`config.mk`:
```
export PLATFORM = ihp-sg13g2
export DESIGN_NAME = op_amp_cal_ctrl
export DESIGN_NICKNAME = d
export VERILOG_FILES = /design/src/rtl/op_amp_pkg.sv /design/src/rtl/op_amp_sat_sub.sv /design/src/rtl/op_amp_cal_ctrl.sv
export SDC_FILE = /design/constraint.sdc
export NUM_CORES = 1
export LEC_CHECK = 0
export BUFFER_PORTS_ARGS = -buffer_cell sg13g2_buf_4
export CORE_MARGIN = 22
export CORE_UTILIZATION = 55
export DETAILED_ROUTE_END_ITERATION = 12
export PLACE_DENSITY = 0.79
export SYNTH_ARGS = -nofsm -noshare
export SYNTH_HDL_FRONTEND = slang
export SYNTH_SLANG_ARGS = --single-unit
```
`constraint.sdc`:
```
create_clock -name clk -period 2.5 [get_ports clk]
set_input_delay 0.375 -clock clk [delete_from_list [all_inputs] [get_ports clk]]
set_output_delay 0.375 -clock clk [all_outputs]
set_load 0.01 [all_outputs]
```
`src/rtl/op_amp_pkg.sv`:
```
// op_amp_pkg: shared FSM encoding, sample width and saturation limits for the op-amp calibration controller
package op_amp_pkg;
  localparam int SW = 16;
  localparam logic signed [SW-1:0] SAT_MAX = 16'sh7fff;
  localparam logic signed [SW-1:0] SAT_MIN = 16'sh8000;
  typedef enum logic [1:0] {RUN, SETTLE_S, ACCUM, UPDATE} cal_state_t;
endpackage

```
`src/rtl/op_amp_sat_sub.sv`:
```
// op_amp_sat_sub: a - b computed at 17 bits and clamped to the signed 16-bit range
module op_amp_sat_sub import op_amp_pkg::*; (
  input  logic signed [SW-1:0] a,
  input  logic signed [SW-1:0] b,
  output logic signed [SW-1:0] y
);
  logic signed [SW:0] d;
  assign d = {a[SW-1], a} - {b[SW-1], b};
  assign y = d[SW] != d[SW-1] ? (d[SW] ? SAT_MIN : SAT_MAX) : d[SW-1:0];
endmodule

```
`src/rtl/op_amp_cal_ctrl.sv`:
```
// op_amp_cal_ctrl: drives a differential amplifier, periodically measures its offset with zeroed inputs and subtracts it
module op_amp_cal_ctrl import op_amp_pkg::*; #(
  parameter int NSAMP_LOG2   = 4,
  parameter int SETTLE       = 3,
  parameter int RECAL_PERIOD = 65536
) (
  input  logic                 clk,
  input  logic                 rst_n,
  input  logic                 cal_start,
  input  logic                 null_req,
  input  logic signed [SW-1:0] in_p,
  input  logic signed [SW-1:0] in_m,
  input  logic signed [SW-1:0] amp_out,
  output logic signed [SW-1:0] amp_v_plus,
  output logic signed [SW-1:0] amp_v_minus,
  output logic                 amp_null1,
  output logic                 amp_null2,
  output logic signed [SW-1:0] corr_out,
  output logic                 corr_valid,
  output logic                 cal_busy,
  output logic                 cal_done,
  output logic signed [SW-1:0] offset_est
);
  localparam int NS = 1 << NSAMP_LOG2;
  localparam int AW = SW + NSAMP_LOG2;
  localparam int CW = $clog2(SETTLE + NS + 1);
  localparam int TW = $clog2(RECAL_PERIOD + 1);
  cal_state_t state, nstate;
  logic [CW-1:0] cnt;
  logic [TW-1:0] timer;
  logic signed [AW-1:0] acc;
  logic [1:0] fill;
  logic signed [SW-1:0] diff;
  logic go;
  op_amp_sat_sub u_sub (.a(amp_out), .b(offset_est), .y(diff));
  assign go = cal_start || timer == '0 || null_req != amp_null1;
  assign cal_busy = state != RUN;
  assign cal_done = state == UPDATE;
  assign corr_valid = state == RUN && fill == 2'd2;
  always_comb begin
    nstate = state;
    case (state)
      RUN:      if (go) nstate = SETTLE_S;
      SETTLE_S: if (cnt == CW'(SETTLE - 1)) nstate = ACCUM;
      ACCUM:    if (cnt == CW'(NS - 1)) nstate = UPDATE;
      default:  nstate = RUN;
    endcase
  end
  always_ff @(posedge clk or negedge rst_n)
    if (!rst_n) begin
      state       <= SETTLE_S;
      cnt         <= '0;
      timer       <= TW'(RECAL_PERIOD - 1);
      acc         <= '0;
      fill        <= '0;
      offset_est  <= '0;
      amp_v_plus  <= '0;
      amp_v_minus <= '0;
      amp_null1   <= 1'b0;
      amp_null2   <= 1'b0;
      corr_out    <= '0;
    end else begin
      state       <= nstate;
      cnt         <= nstate != state ? '0 : cnt + CW'(1);
      timer       <= state != RUN ? timer : go ? TW'(RECAL_PERIOD - 1) : timer - TW'(1);
      acc         <= state == ACCUM ? acc + {{NSAMP_LOG2{amp_out[SW-1]}}, amp_out} : state == SETTLE_S ? '0 : acc;
      fill        <= state != RUN ? 2'd0 : fill == 2'd2 ? fill : fill + 2'd1;
      offset_est  <= state == UPDATE ? acc[AW-1:NSAMP_LOG2] : offset_est;
      amp_v_plus  <= nstate == RUN ? in_p : '0;
      amp_v_minus <= nstate == RUN ? in_m : '0;
      amp_null1   <= state == RUN ? null_req : amp_null1;
      amp_null2   <= state == RUN ? null_req : amp_null2;
      corr_out    <= state == RUN ? diff : corr_out;
    end
endmodule

```
==> metrics, run 1 <==
maximum number of pins on one net before global-route repair 17; post-layout utilization of the core 67.4%; Yosys warnings 1; number of distinct library cell variants in the gate-level netlist after synthesis 32; GRT Residual Overflow 0; dominant cells by area after synthesis dfrbpq_1 47%, o21ai_1 6.2%, xnor2_1 4.2%; cell type with the highest aggregate area in the netlist dfrbpq_1; proportion of layout cells with a drive suffix above 1 16.1%; synthesis-to-finish area growth 21.6%; wire length of the first global-routing pass 39600 um; slowest stage delay, CP 0.29 ns; Synth top area share 47.3%; peak fanout along the critical path 8; Setup crit end corr_out[11]$_DFFE_PN0P_; worst setup path startpoint offset_est[1]$_DFFE_PN0P_; #FFs+latches synth 111; Num CTS Buffers 17; result of the run complete, but fails checks; startpoint of the worst-slack reg-to-reg timing path offset_est[1]$_DFFE_PN0P_; max-fanout violation count 1; Slew @ Worst Pin 0.281 ns; # diodes 0; family with the most delay on the worst path compound AO/OA/AOI/OAI gates; RSZ-0062 raised after global routing false; Routed Wire Length 25300 um; die boundary width 189 um; nature of the critical path endpoint flip-flop; clock latency on the worst-skew pair 0.29 ns; type of the most critical hold path input port to flip-flop; area of the die 35600 sq um; Pleak 526 nW; gate count after technology mapping 741; number of tap cells inserted 0; Post CTS Setup Buffer Count 0; Post-CTS Hold Buffers 0; critical path's most frequent cell o21ai_1; height of the die 189 um; most common library cell in the layout ignoring fill and taps buf_4; clock tree skew after final layout 0.00451 ns; number of standard-cell rows in the floorplan 38; worst vdd rail ir drop 0.00584 V; via count of the first global-routing pass 5723; power density normalized to cell area 533 nW/um^2; slowest cell on the critical path a221oi_1; sort of element at the start of the critical path flip-flop; cell at the root of the clock tree buf_8; floorplan core area 20800 sq um; final setup violation count 0; number of design rule violations left after detail routing 0; chain of cells forming the critical path nand2b_1, a221oi_1, o21ai_1, a21o_2, a221oi_1, o21ai_1, and3_1, o21ai_1, buf_1, o21ai_1; highest clock rate 469 MHz; synthesized netlist net count 793; iteration-0 DRC count of the detailed router 371; register clock-pin slew on the reported worst setup and hold paths 0.03 ns; cell area after layout 14000 sq um; remaining antenna violation count after routing 0; IO buf count 120; worst hold margin 0.227 ns; logic depth of the worst setup path including buffers 10; commonest cells after routing, fill and taps aside 120 x buf_4, 111 x dfrbpq_1, 79 x o21ai_1; routed wirelength normalized by instance count 28.6 um; PostCTS Resize Cnt 0; final estimated routing congestion in global placement 0.546; relative slew slack 88.8%; Final min period 2.13 ns; clock tree from TritonCTS done; fin crit share 85.3%; first-pass iteration count of the detailed router 5; post-synth design cell area 11500 sq um; Initial Util 55.4%; # Max-Cap Violations 0; final hold violation count 0; part of the Yosys area used for sequential elements 47.3%; violations in the final reports fanout limit; antenna violations before repair 0; ratio of routed vias to standard cells 6.52; reg-to-reg critical path endpoint corr_out[11]$_DFFE_PN0P_; CTS sink cnt 111; CTS H-tree lvls 4; DP Wirelength 20300 um; count of pins on the block boundary 121; category of the most critical setup path flip-flop to flip-flop; Bufs and invs on worst path 1; critical path data required time 2.67 ns; worst-case clock buffer depth 2; Arr. time, crit path 2.30 ns; slack of the worst reg-to-reg path 0.37 ns; area post-placement 13200 sq um; final-report max-slew violation count 0; count of nets after finishing 937; routed vias 5761; length in cells of the worst reg-to-reg path 10; Synth Area per Inst 15.5 sq um; total negative setup slack 0 ns; total routing resource utilization after global routing 9.55%
-- flip-flops by register name, summed over array words and instances, names as in the netlist --
name         cells
timer           17
fill             2
state            2
amp_null2        1
offset_est      16
acc             20
amp_v_plus      16
amp_v_minus     16
cnt              5
corr_out        16
-- cells by family after synthesis --
family / synth area share [%]
AO/OA/AOI/OAI: 14.3
XOR/XNOR: 6.81
buffers and inverters: 5.80
flip-flops: 47.3
multiplexers: 2.68
AND/OR/NAND/NOR: 23.2
-- worst min path at each step --
stage                                     start  slack [ns]  cells after the start                         to
after floorplan           timer[16]$_DFFE_PN0N_        0.25                      2      timer[16]$_DFFE_PN0N_
after global placement    timer[16]$_DFFE_PN0N_        0.26                      2      timer[16]$_DFFE_PN0N_
after detailed placement  timer[16]$_DFFE_PN0N_        0.28                      2      timer[16]$_DFFE_PN0N_
after CTS                               in_m[0]        0.20                      2   amp_v_minus[0]$_DFF_PN0_
after global routing                    in_m[7]        0.20                      2   amp_v_minus[7]$_DFF_PN0_
final                                  in_m[13]        0.23                      2  amp_v_minus[13]$_DFF_PN0_
-- layer usage --
metal / part of all wire (%) / global-route usage, % / wire [um]
Metal5: 0 / 0 / 0
Metal4: 3.8 / 0.101 / 955
Metal3: 40 / 13.4 / 10200
Metal2: 56 / 26.2 / 14200
-- worst register-to-register path: cells and delay by family, from the launching register on --
family,cells,stage delay (ns)
DFF,1,0.24
AOI/OAI and AO/OA,7,1.30
buffers and inverters,1,0.19
and+or+nand+nor,2,0.28
-- power by group --
group,internal (mW),switching (mW)
clock,0.958,0.495
combinational,1.14,1.32
sequential,3.21,0.333
total,5.31,2.15
-- layout make-up --
class                      instances  area, sq um
clock inverter                     1         5.44
timing repair buffer             188         2240
inverter                          30          163
sequential                       111         5440
multi-input combinational        537         5400
fill                             984         6760
clock buffer                      17          749
-- synthesized netlist by cell type --
master	number
or3_1	3
a221oi_1	14
nand3b_1	6
a21oi_1	31
buf_2	4
a21o_2	1
nand4_1	10
and4_2	1
nand2b_1	27
o21ai_1	79
nand2_1	53
buf_8	2
nor2b_1	24
and4_1	2
nor3_1	17
mux2_1	17
nand3_1	33
inv_1	30
xor2_1	21
a22oi_1	25
a21o_1	12
buf_4	1
dfrbpq_1	111
buf_1	56
and3_1	6
nand2b_2	1
nor4_1	6
or2_1	9
nor2_1	60
or4_1	1
and2_1	45
xnor2_1	33
-- metrics by stage --
step                      setup WS [ns]  std cells  power, mW
after global placement            0.270        866       5.88
after global routing              0.211        884       7.81
after floorplan                   0.423        741       4.95
after CTS                         0.378        884       7.47
final                             0.367        884       7.45
after detailed placement          0.157        866       6.00
Note: power is estimated with default switching activity, not from simulation.
==> inputs of run 2 (changes only) <==
--- a/config.mk
+++ b/config.mk
@@ -6,7 +6,6 @@
 export NUM_CORES = 1
 export LEC_CHECK = 0
 export BUFFER_PORTS_ARGS = -buffer_cell sg13g2_buf_4
-export CORE_MARGIN = 22
 export CORE_UTILIZATION = 55
 export DETAILED_ROUTE_END_ITERATION = 12
 export PLACE_DENSITY = 0.79
==> run 2 against run 1 <==
Against the previous run:
- critical path depth unchanged
- design area stayed put
- sequential power barely moved
- sequential share of layout area unchanged
- register-to-register slack got worse by 0.04 ns
- global-route usage increased by 0.54 points
- critical endpoint is now corr_out[12]$_DFFE_PN0P_
- clock power is essentially flat
- highest routed layer is now Metal5
- the flow still finishes with violations (fanout limit)
- clock skew rose by 0.0078 ns
- first-iteration DRC count is 3.2% lower
- core utilization rose by 2.1 points
- critical path type unchanged
- die area down 9.3%
==> metrics, run 2 (synthesis gave the netlist of run 1 again) <==
result of the run complete, but fails checks (unchanged); violations in the final reports fanout limit (unchanged); final hold violation count 0 (unchanged); nature of the critical path endpoint flip-flop (unchanged); Num CTS Buffers 17 (unchanged); Metal4 Use GR 0.112% (was 0.101%); slowest cell on the critical path a221oi_1 (unchanged); number of tap cells inserted 0 (unchanged); Final min period 2.18 ns (was 2.13 ns); GRT busiest layer Metal2 (unchanged); GRT Residual Overflow 0 (unchanged); number of standard-cell rows in the floorplan 37 (was 38); # diodes 0 (unchanged); number of non-filler instances in the completed layout 881 (was 884); commonest cells after routing, fill and taps aside 120 x buf_4, 111 x dfrbpq_1, 79 x o21ai_1 (unchanged); Metal3 Routed Length 9770 um (was 10200 um); type of the most critical hold path input port to flip-flop (unchanged); RSZ-0062 raised after global routing false (unchanged); internal power 5.32 mW (was 5.31 mW); ratio of routed vias to standard cells 6.48 (was 6.52); highest clock rate 459 MHz (was 469 MHz); remaining antenna violation count after routing 0 (unchanged); routed wirelength normalized by instance count 27.3 um (was 28.6 um); total negative setup slack 0 ns (unchanged); final-report max-slew violation count 0 (unchanged); relative slew slack 88.1% (was 88.8%); PostCTS Resize Cnt 0 (unchanged); clock network fraction of design power 19.7% (was 19.5%); cell at the root of the clock tree buf_8 (unchanged); power density normalized to cell area 531 nW/um^2 (was 533 nW/um^2); count of nets after finishing 934 (was 937); final estimated routing congestion in global placement 0.486 (was 0.546); power spent charging and discharging nets 2.11 mW (was 2.15 mW); critical path's most frequent cell o21ai_1 (unchanged); switching part of the total 28.4% (was 28.8%); clock tree from TritonCTS done (unchanged); Largest Register acc (unchanged); Worst Hold Endpoint amp_v_plus[13]$_DFF_PN0_ (was amp_v_minus[13]$_DFF_PN0_); Post-CTS Hold Buffers 0 (unchanged); register clock-pin slew on the reported worst setup and hold paths 0.03 ns (about the same); # Max-Cap Violations 0 (unchanged); Initial Util 57.1% (was 55.4%); count of pins on the block boundary 121 (unchanged); worst-case clock buffer depth 2 (unchanged); critical path data required time 2.68 ns (was 2.67 ns); number of placed cells counting well taps 863 (was 866); part of the power in registers 47.7% (was 47.5%); maximum number of pins on one net before global-route repair 17 (unchanged); Slew @ Worst Pin 0.297 ns (was 0.281 ns); Comb pwr share 32.6% (was 33.0%); routed vias 5705 (was 5761); slack of the worst reg-to-reg path 0.32 ns (was 0.37 ns); iteration-0 DRC count of the detailed router 359 (was 371); height of the die 180 um (was 189 um); Filler cells 908 (was 984); IO buf count 120 (unchanged); length of routed Metal4 wiring 881 um (was 955 um); via count of the first global-routing pass 5520 (was 5723); final setup violation count 0 (unchanged); first-pass iteration count of the detailed router 5 (unchanged); length in cells of the worst reg-to-reg path 10 (unchanged); DRT Metal2 WL 13400 um (was 14200 um); family with the most delay on the worst path compound AO/OA/AOI/OAI gates (unchanged); area of the die 32300 sq um (was 35600 sq um); die boundary width 180 um (was 189 um); cell area after layout 14000 sq um (unchanged); post-layout utilization of the core 69.5% (was 67.4%); slowest stage delay, CP 0.28 ns (was 0.29 ns); peak fanout along the critical path 8 (unchanged); floorplan core area 20100 sq um (was 20800 sq um); number of cells traversed by the worst hold path 2 (unchanged); wire length of the first global-routing pass 37900 um (was 39600 um); total routing resource utilization after global routing 10.1% (was 9.55%); GR Layer Usage Metal3 14.5% (was 13.4%); number of design rule violations left after detail routing 0 (unchanged); category of the most critical setup path flip-flop to flip-flop (unchanged); Post CTS Setup Buffer Count 0 (unchanged); fin crit share 87.1% (was 85.3%); reg-to-reg critical path endpoint corr_out[12]$_DFFE_PN0P_ (was corr_out[11]$_DFFE_PN0P_); startpoint of the worst-slack reg-to-reg timing path offset_est[1]$_DFFE_PN0P_ (unchanged); smallest setup slack after layout 0.322 ns (was 0.367 ns); proportion of layout cells with a drive suffix above 1 16.6% (was 16.1%); CTS H-tree lvls 4 (unchanged); Arr. time, crit path 2.36 ns (was 2.30 ns); Bufs and invs on worst path 1 (unchanged); chain of cells forming the critical path nand2b_1, a221oi_1, o21ai_1, a21o_2, a221oi_1, o21ai_1, and3_1, o21ai_1, buf_8, o21ai_1 (was nand2b_1, a221oi_1, o21ai_1, a21o_2, a221oi_1, o21ai_1, and3_1, o21ai_1, buf_1, o21ai_1); sort of element at the start of the critical path flip-flop (unchanged); area post-placement 13200 sq um (unchanged); post-place setup slack 0.123 ns (was 0.157 ns); max-fanout violation count 1 (unchanged); antenna violations before repair 0 (unchanged); Pleak 493 nW (was 526 nW); HP Start in_p[13] (was in_m[13]); DP Wirelength 19000 um (was 20300 um); CTS sink cnt 111 (unchanged); worst vdd rail ir drop 0.00529 V (was 0.00584 V); largest registers ranked by flip-flop count acc: 20 flops, timer: 17 flops (unchanged); Metal2 demand-to-capacity share in global routing 27.1% (was 26.2%); max FFs per register 20 (unchanged); clock tree skew after final layout 0.0123 ns (was 0.00451 ns); most common library cell in the layout ignoring fill and taps buf_4 (unchanged); synthesis-to-finish area growth 21.6% (unchanged); Routed Wire Length 24100 um (was 25300 um); clock latency on the worst-skew pair 0.30 ns (was 0.29 ns)
-- run 2: cell count changes in the layout (fill, tap and decap cells not counted) --
cell   previous run  this run
buf_2             2         5
buf_8             1         2
buf_1            66        59
-- run 2: metrics by stage --
stage | power (mW) | hold WS, ns
6_report | 7.43 | 0.223
5_1_grt | 7.81 | 0.183
4_1_cts | 7.46 | 0.194
3_5_place_dp | 5.98 | 0.271
3_3_place_gp | 5.88 | 0.261
2_1_floorplan | 4.95 | 0.248
-- run 2: worst max-delay path by stage --
| stage | slack (ns) | cells after the start | endpoint | startpoint |
|---|---|---|---|---|
| floorplan | 0.42 | 12 | corr_out[10]$_DFFE_PN0P_ | amp_out[0] |
| global placement | 0.18 | 11 | corr_out[13]$_DFFE_PN0P_ | amp_out[0] |
| detailed placement | 0.12 | 11 | corr_out[12]$_DFFE_PN0P_ | amp_out[0] |
| CTS | 0.35 | 10 | corr_out[6]$_DFFE_PN0P_ | offset_est[1]$_DFFE_PN0P_ |
| global route | 0.16 | 10 | corr_out[12]$_DFFE_PN0P_ | offset_est[1]$_DFFE_PN0P_ |
| finish | 0.32 | 10 | corr_out[12]$_DFFE_PN0P_ | offset_est[1]$_DFFE_PN0P_ |
-- run 2: power groups by stage --
| stage | Combinational, mW | Sequential, mW | Clock (mW) |
|---|---|---|---|
| floorplan | 1.48 | 3.47 | 0 |
| global placement | 2.34 | 3.54 | 0 |
| detailed placement | 2.42 | 3.56 | 0 |
| CTS | 2.44 | 3.54 | 1.48 |
| global route | 2.67 | 3.60 | 1.54 |
| finish | 2.42 | 3.54 | 1.46 |
-- run 2: routing by layer --
layer / vias to the layer above / share of wire [%]
Metal2: 2638 / 56
Metal4: 6 / 3.7
Metal5: - / 0.24
Metal3: 178 / 41
Metal1: 2883 / -
-- run 2: worst register-to-register path, stage by stage, from the launching register on --
cell	delay (ns)
dfrbpq_1	0.23
nand2b_1	0.10
a221oi_1	0.27
o21ai_1	0.20
a21o_2	0.20
a221oi_1	0.28
o21ai_1	0.15
and3_1	0.14
o21ai_1	0.27
buf_8	0.16
o21ai_1	0.06
-- run 2: final cells by class --
| cell class | count | area [sq um] | area share (%) |
|---|---|---|---|
| Sequential cell | 111 | 5440 | 38.9 |
| Multi-Input combinational cell | 537 | 5400 | 38.6 |
| Timing Repair Buffer | 185 | 2240 | 16.0 |
| Clock buffer | 17 | 749 | 5.36 |
| Inverter | 30 | 163 | 1.17 |
| Clock inverter | 1 | 5.44 | 0.0389 |
==> inputs of run 3 (changes only) <==
--- a/config.mk
+++ b/config.mk
@@ -5,10 +5,12 @@
 export SDC_FILE = /design/constraint.sdc
 export NUM_CORES = 1
 export LEC_CHECK = 0
+export ABC_AREA = 1
 export BUFFER_PORTS_ARGS = -buffer_cell sg13g2_buf_4
 export CORE_UTILIZATION = 55
+export CTS_CLUSTER_DIAMETER = 200
 export DETAILED_ROUTE_END_ITERATION = 12
-export PLACE_DENSITY = 0.79
+export PLACE_DENSITY = 0.8
 export SYNTH_ARGS = -nofsm -noshare
 export SYNTH_HDL_FRONTEND = slang
 export SYNTH_SLANG_ARGS = --single-unit
==> run 3 against run 2 <==
Against the previous run:
- the run still ends with fanout limit unresolved
- count of clock-buffer cells in the layout unchanged
- register-to-register slack better by 0.03 ns
- design area is 9.6% lower
- critical endpoint is now corr_out[10]$_DFFE_PN0P_
- combinational power decreased by 19%
- area after synthesis is 9.5% lower
- die area is 7.7% lower
- sequential power decreased by 5%
- clock skew fell by 0.0079 ns
- final cell count down 2.7%
- via count decreased by 14%
- non-clock buffer count shrank 27
- sequential cell count did not move
- largest power group unchanged
==> metrics, run 3 <==
final setup violation count 0 (unchanged); area post-placement 12300 sq um (was 13200 sq um); nature of the critical path endpoint flip-flop (unchanged); Slew @ Worst Pin 0.306 ns (was 0.297 ns); commonest cells after routing, fill and taps aside 121 x buf_4, 112 x nor2_1, 111 x dfrbpq_1 (was 120 x buf_4, 111 x dfrbpq_1, 79 x o21ai_1); remaining antenna violation count after routing 0 (unchanged); Filler cells 914 (was 908); family with the most delay on the worst path simple AND/OR/NAND/NOR gates (was compound AO/OA/AOI/OAI gates); compound-gate portion of the synthesized area 7.72% (was 14.3%); post-synth design cell area 10400 sq um (was 11500 sq um); worst hold margin 0.185 ns (was 0.223 ns); Bufs and invs on worst path 1 (unchanged); clock tree skew after final layout 0.00442 ns (was 0.0123 ns); smallest setup slack after layout 0.353 ns (was 0.322 ns); part of the Yosys area used for sequential elements 52.2% (was 47.3%); clock tree from TritonCTS done (unchanged); fin crit share 85.9% (was 87.1%); Pleak 463 nW (was 493 nW); slowest cell on the critical path dfrbpq_1 (was a221oi_1); Sequential Area 5440 sq um (unchanged); highest clock rate 466 MHz (was 459 MHz); height of the die 173 um (was 180 um); largest registers ranked by flip-flop count acc: 20 flops, timer: 17 flops (unchanged); total power draw 6.19 mW (was 7.43 mW); GRT Residual Overflow 0 (unchanged); area used by multi-input combinational logic 4290 sq um (was 5400 sq um); relative slew slack 87.8% (was 88.1%); post-place setup slack 0.142 ns (was 0.123 ns); synthesized netlist net count 750 (was 793); Synth top area share 52.2% (was 47.3%); length of routed Metal4 wiring 636 um (was 881 um); register clock-pin slew on the reported worst setup and hold paths 0.04 ns (was 0.03 ns); synthesis-to-finish area growth 21.5% (was 21.6%); dominant combinational cell family by area after synthesis simple AND/OR/NAND/NOR gates (unchanged); Synth Area per Inst 14.9 sq um (was 15.5 sq um); maximum number of pins on one net before global-route repair 17 (unchanged); routed wirelength normalized by instance count 23.6 um (was 27.3 um); Arr. time, crit path 2.37 ns (was 2.36 ns); type of the most critical hold path input port to flip-flop (unchanged); wire length of the first global-routing pass 31400 um (was 37900 um); Post CTS Setup Buffer Count 0 (unchanged); die boundary width 173 um (was 180 um); length in cells of the worst reg-to-reg path 20 (was 10); max FFs per register 20 (unchanged); chain of cells forming the critical path nand2_2, a21oi_2, a21oi_2, o21ai_1, a21oi_2, o21ai_1, nand2_1, nand3_1, nand2_2, nand3_1, nand2_2, nand3_1, nand2_2, nand3_1, nand2_2, nand3_1, nand2_2, buf_2, nor2_2, nor2_1 (was nand2b_1, a221oi_1, o21ai_1, a21o_2, a221oi_1, o21ai_1, and3_1, o21ai_1, buf_8, o21ai_1); most common library cell in the layout ignoring fill and taps buf_4 (unchanged); cell type with the highest aggregate area in the netlist dfrbpq_1 (unchanged); number of design rule violations left after detail routing 0 (unchanged); Post-CTS Hold Buffers 0 (unchanged); slowest stage delay, CP 0.24 ns (was 0.28 ns); worst vdd rail ir drop 0.00900 V (was 0.00529 V); result of the run complete, but fails checks (unchanged); iteration-0 DRC count of the detailed router 292 (was 359); dominant cells by area after synthesis dfrbpq_1 52%, nor2_1 7.8%, nand2_1 5.9% (was dfrbpq_1 47%, o21ai_1 6.2%, xnor2_1 4.2%); Initial Util 55.7% (was 57.1%); DP Wirelength 16700 um (was 19000 um); number of standard-cell rows in the floorplan 36 (was 37); number of placed cells counting well taps 839 (was 863); commonest cells in the synthesized netlist 112 x nor2_1, 111 x dfrbpq_1, 87 x inv_1, 85 x nand2_1, 50 x nor2b_1 (was 111 x dfrbpq_1, 79 x o21ai_1, 60 x nor2_1, 56 x buf_1, 53 x nand2_1); gate count after technology mapping 698 (was 741); power density normalized to cell area 489 nW/um^2 (was 531 nW/um^2); floorplan core area 18700 sq um (was 20100 sq um); share of cell area taken by muxes after synthesis 0.349% (was 2.68%); proportion of layout cells with a drive suffix above 1 22.9% (was 16.6%); cell at the root of the clock tree buf_4 (was buf_8); HP Start in_m[6] (was in_p[13]); number of distinct library cell variants in the gate-level netlist after synthesis 26 (was 32); number of non-filler instances in the completed layout 857 (was 881); Num CTS Buffers 17 (unchanged); dominant register cell in the synthesized netlist dfrbpq_1 (unchanged); ratio of routed vias to standard cells 5.73 (was 6.48); category of the most critical setup path flip-flop to flip-flop (unchanged); Yosys warnings 1 (unchanged); Routed Wire Length 20200 um (was 24100 um); simple-gate area share of the yosys netlist 30.0% (was 23.2%); CTS H-tree lvls 4 (unchanged); #FFs+latches synth 111 (unchanged); Metal3 Routed Length 7630 um (was 9770 um); count of pins on the block boundary 121 (unchanged); first-pass iteration count of the detailed router 4 (was 5); clock latency on the worst-skew pair 0.34 ns (was 0.30 ns); final estimated routing congestion in global placement 0.491 (was 0.486); IO buf count 120 (unchanged); startpoint of the worst-slack reg-to-reg timing path offset_est[1]$_DFFE_PN0P_ (unchanged); CTS sink cnt 111 (unchanged); final hold violation count 0 (unchanged); max-fanout violation count 1 (unchanged); count of nets after finishing 910 (was 934); # diodes 0 (unchanged); peak fanout along the critical path 8 (unchanged); DRT Metal2 WL 11900 um (was 13400 um); cell area after layout 12600 sq um (was 14000 sq um); Largest Register acc (unchanged); via count of the first global-routing pass 4888 (was 5520); Final min period 2.15 ns (was 2.18 ns); final-report max-slew violation count 0 (unchanged); number of cells traversed by the worst hold path 2 (unchanged); PostCTS Resize Cnt 0 (unchanged); # Max-Cap Violations 0 (unchanged); reg-to-reg critical path endpoint corr_out[10]$_DFFE_PN0P_ (was corr_out[12]$_DFFE_PN0P_); slack of the worst reg-to-reg path 0.35 ns (was 0.32 ns); area of the die 29800 sq um (was 32300 sq um); critical path data required time 2.72 ns (was 2.68 ns); total routing resource utilization after global routing 9.20% (was 10.1%); total negative setup slack 0 ns (unchanged); RSZ-0062 raised after global routing false (unchanged); area share of xor/xnor cells in the synthesized design 3.21% (was 6.81%); violations in the final reports fanout limit (unchanged); number of tap cells inserted 0 (unchanged); routed vias 4909 (was 5705); Worst Hold Endpoint amp_v_minus[6]$_DFF_PN0_ (was amp_v_plus[13]$_DFF_PN0_); post-layout utilization of the core 67.7% (was 69.5%); most numerous cell in the Yosys netlist nor2_1 (was dfrbpq_1); antenna violations before repair 0 (unchanged); worst-case clock buffer depth 2 (unchanged); critical path's most frequent cell nand2_2 (was o21ai_1); sort of element at the start of the critical path flip-flop (unchanged)
[run 3: cell count changes after synthesis, sizes merged, moves of 32 or more]
cell / delta
and2: -40
buf: -46
inv: +60
nand2: +59
nor2: +76
o21ai: -32
[run 3: power breakdown]
group / switching [mW] / internal, mW
clock: 0.408 / 0.484
combinational: 1.10 / 0.853
sequential: 0.209 / 3.14
total: 1.72 / 4.47
[run 3: worst max-delay path by stage]
stage	startpoint	endpoint	slack, ns	cells past startpoint
4_1_cts	offset_est[1]$_DFFE_PN0P_	corr_out[13]$_DFFE_PN0P_	0.34	20
5_1_grt	offset_est[2]$_DFFE_PN0P_	corr_out[13]$_DFFE_PN0P_	0.15	20
6_report	offset_est[1]$_DFFE_PN0P_	corr_out[10]$_DFFE_PN0P_	0.35	20
3_5_place_dp	amp_out[0]	corr_out[13]$_DFFE_PN0P_	0.14	22
3_3_place_gp	amp_out[1]	corr_out[11]$_DFFE_PN0P_	0.26	22
2_1_floorplan	amp_out[1]	corr_out[6]$_DFFE_PN0P_	0.57	21
[run 3: final cells by class]
class,count,share of cell area [%]
clock buffer,17,3.10
multi-input combinational,480,33.9
sequential,111,43.0
timing repair buffer,158,16.0
inverter,90,3.97
clock inverter,1,0.0430
[run 3: worst reg2reg max path: stages (launching register included)]
cell      delay [ns]
dfrbpq_1        0.24
nand2_2         0.08
a21oi_2         0.10
a21oi_2         0.08
o21ai_1         0.16
a21oi_2         0.11
o21ai_1         0.19
nand2_1         0.09
nand3_1         0.06
nand2_2         0.06
nand3_1         0.05
nand2_2         0.05
nand3_1         0.05
nand2_2         0.06
nand3_1         0.06
nand2_2         0.07
nand3_1         0.07
nand2_2         0.13
buf_2           0.19
nor2_2          0.08
nor2_1          0.03
[run 3: logic make-up after synthesis]
family / Yosys count
simple gates: 369
buf+inv: 107
flops: 111
mux: 2
compound gates: 86
xor+xnor: 23
[run 3: metal layers]
layer   global-route usage, %  vias up  share of wire [%]
Metal1                      -     2578                  -
Metal5                      0        -                  0
Metal2                   24.8     2190                 59
Metal3                   13.1      141                 38
Metal4                  0.246        0                3.2
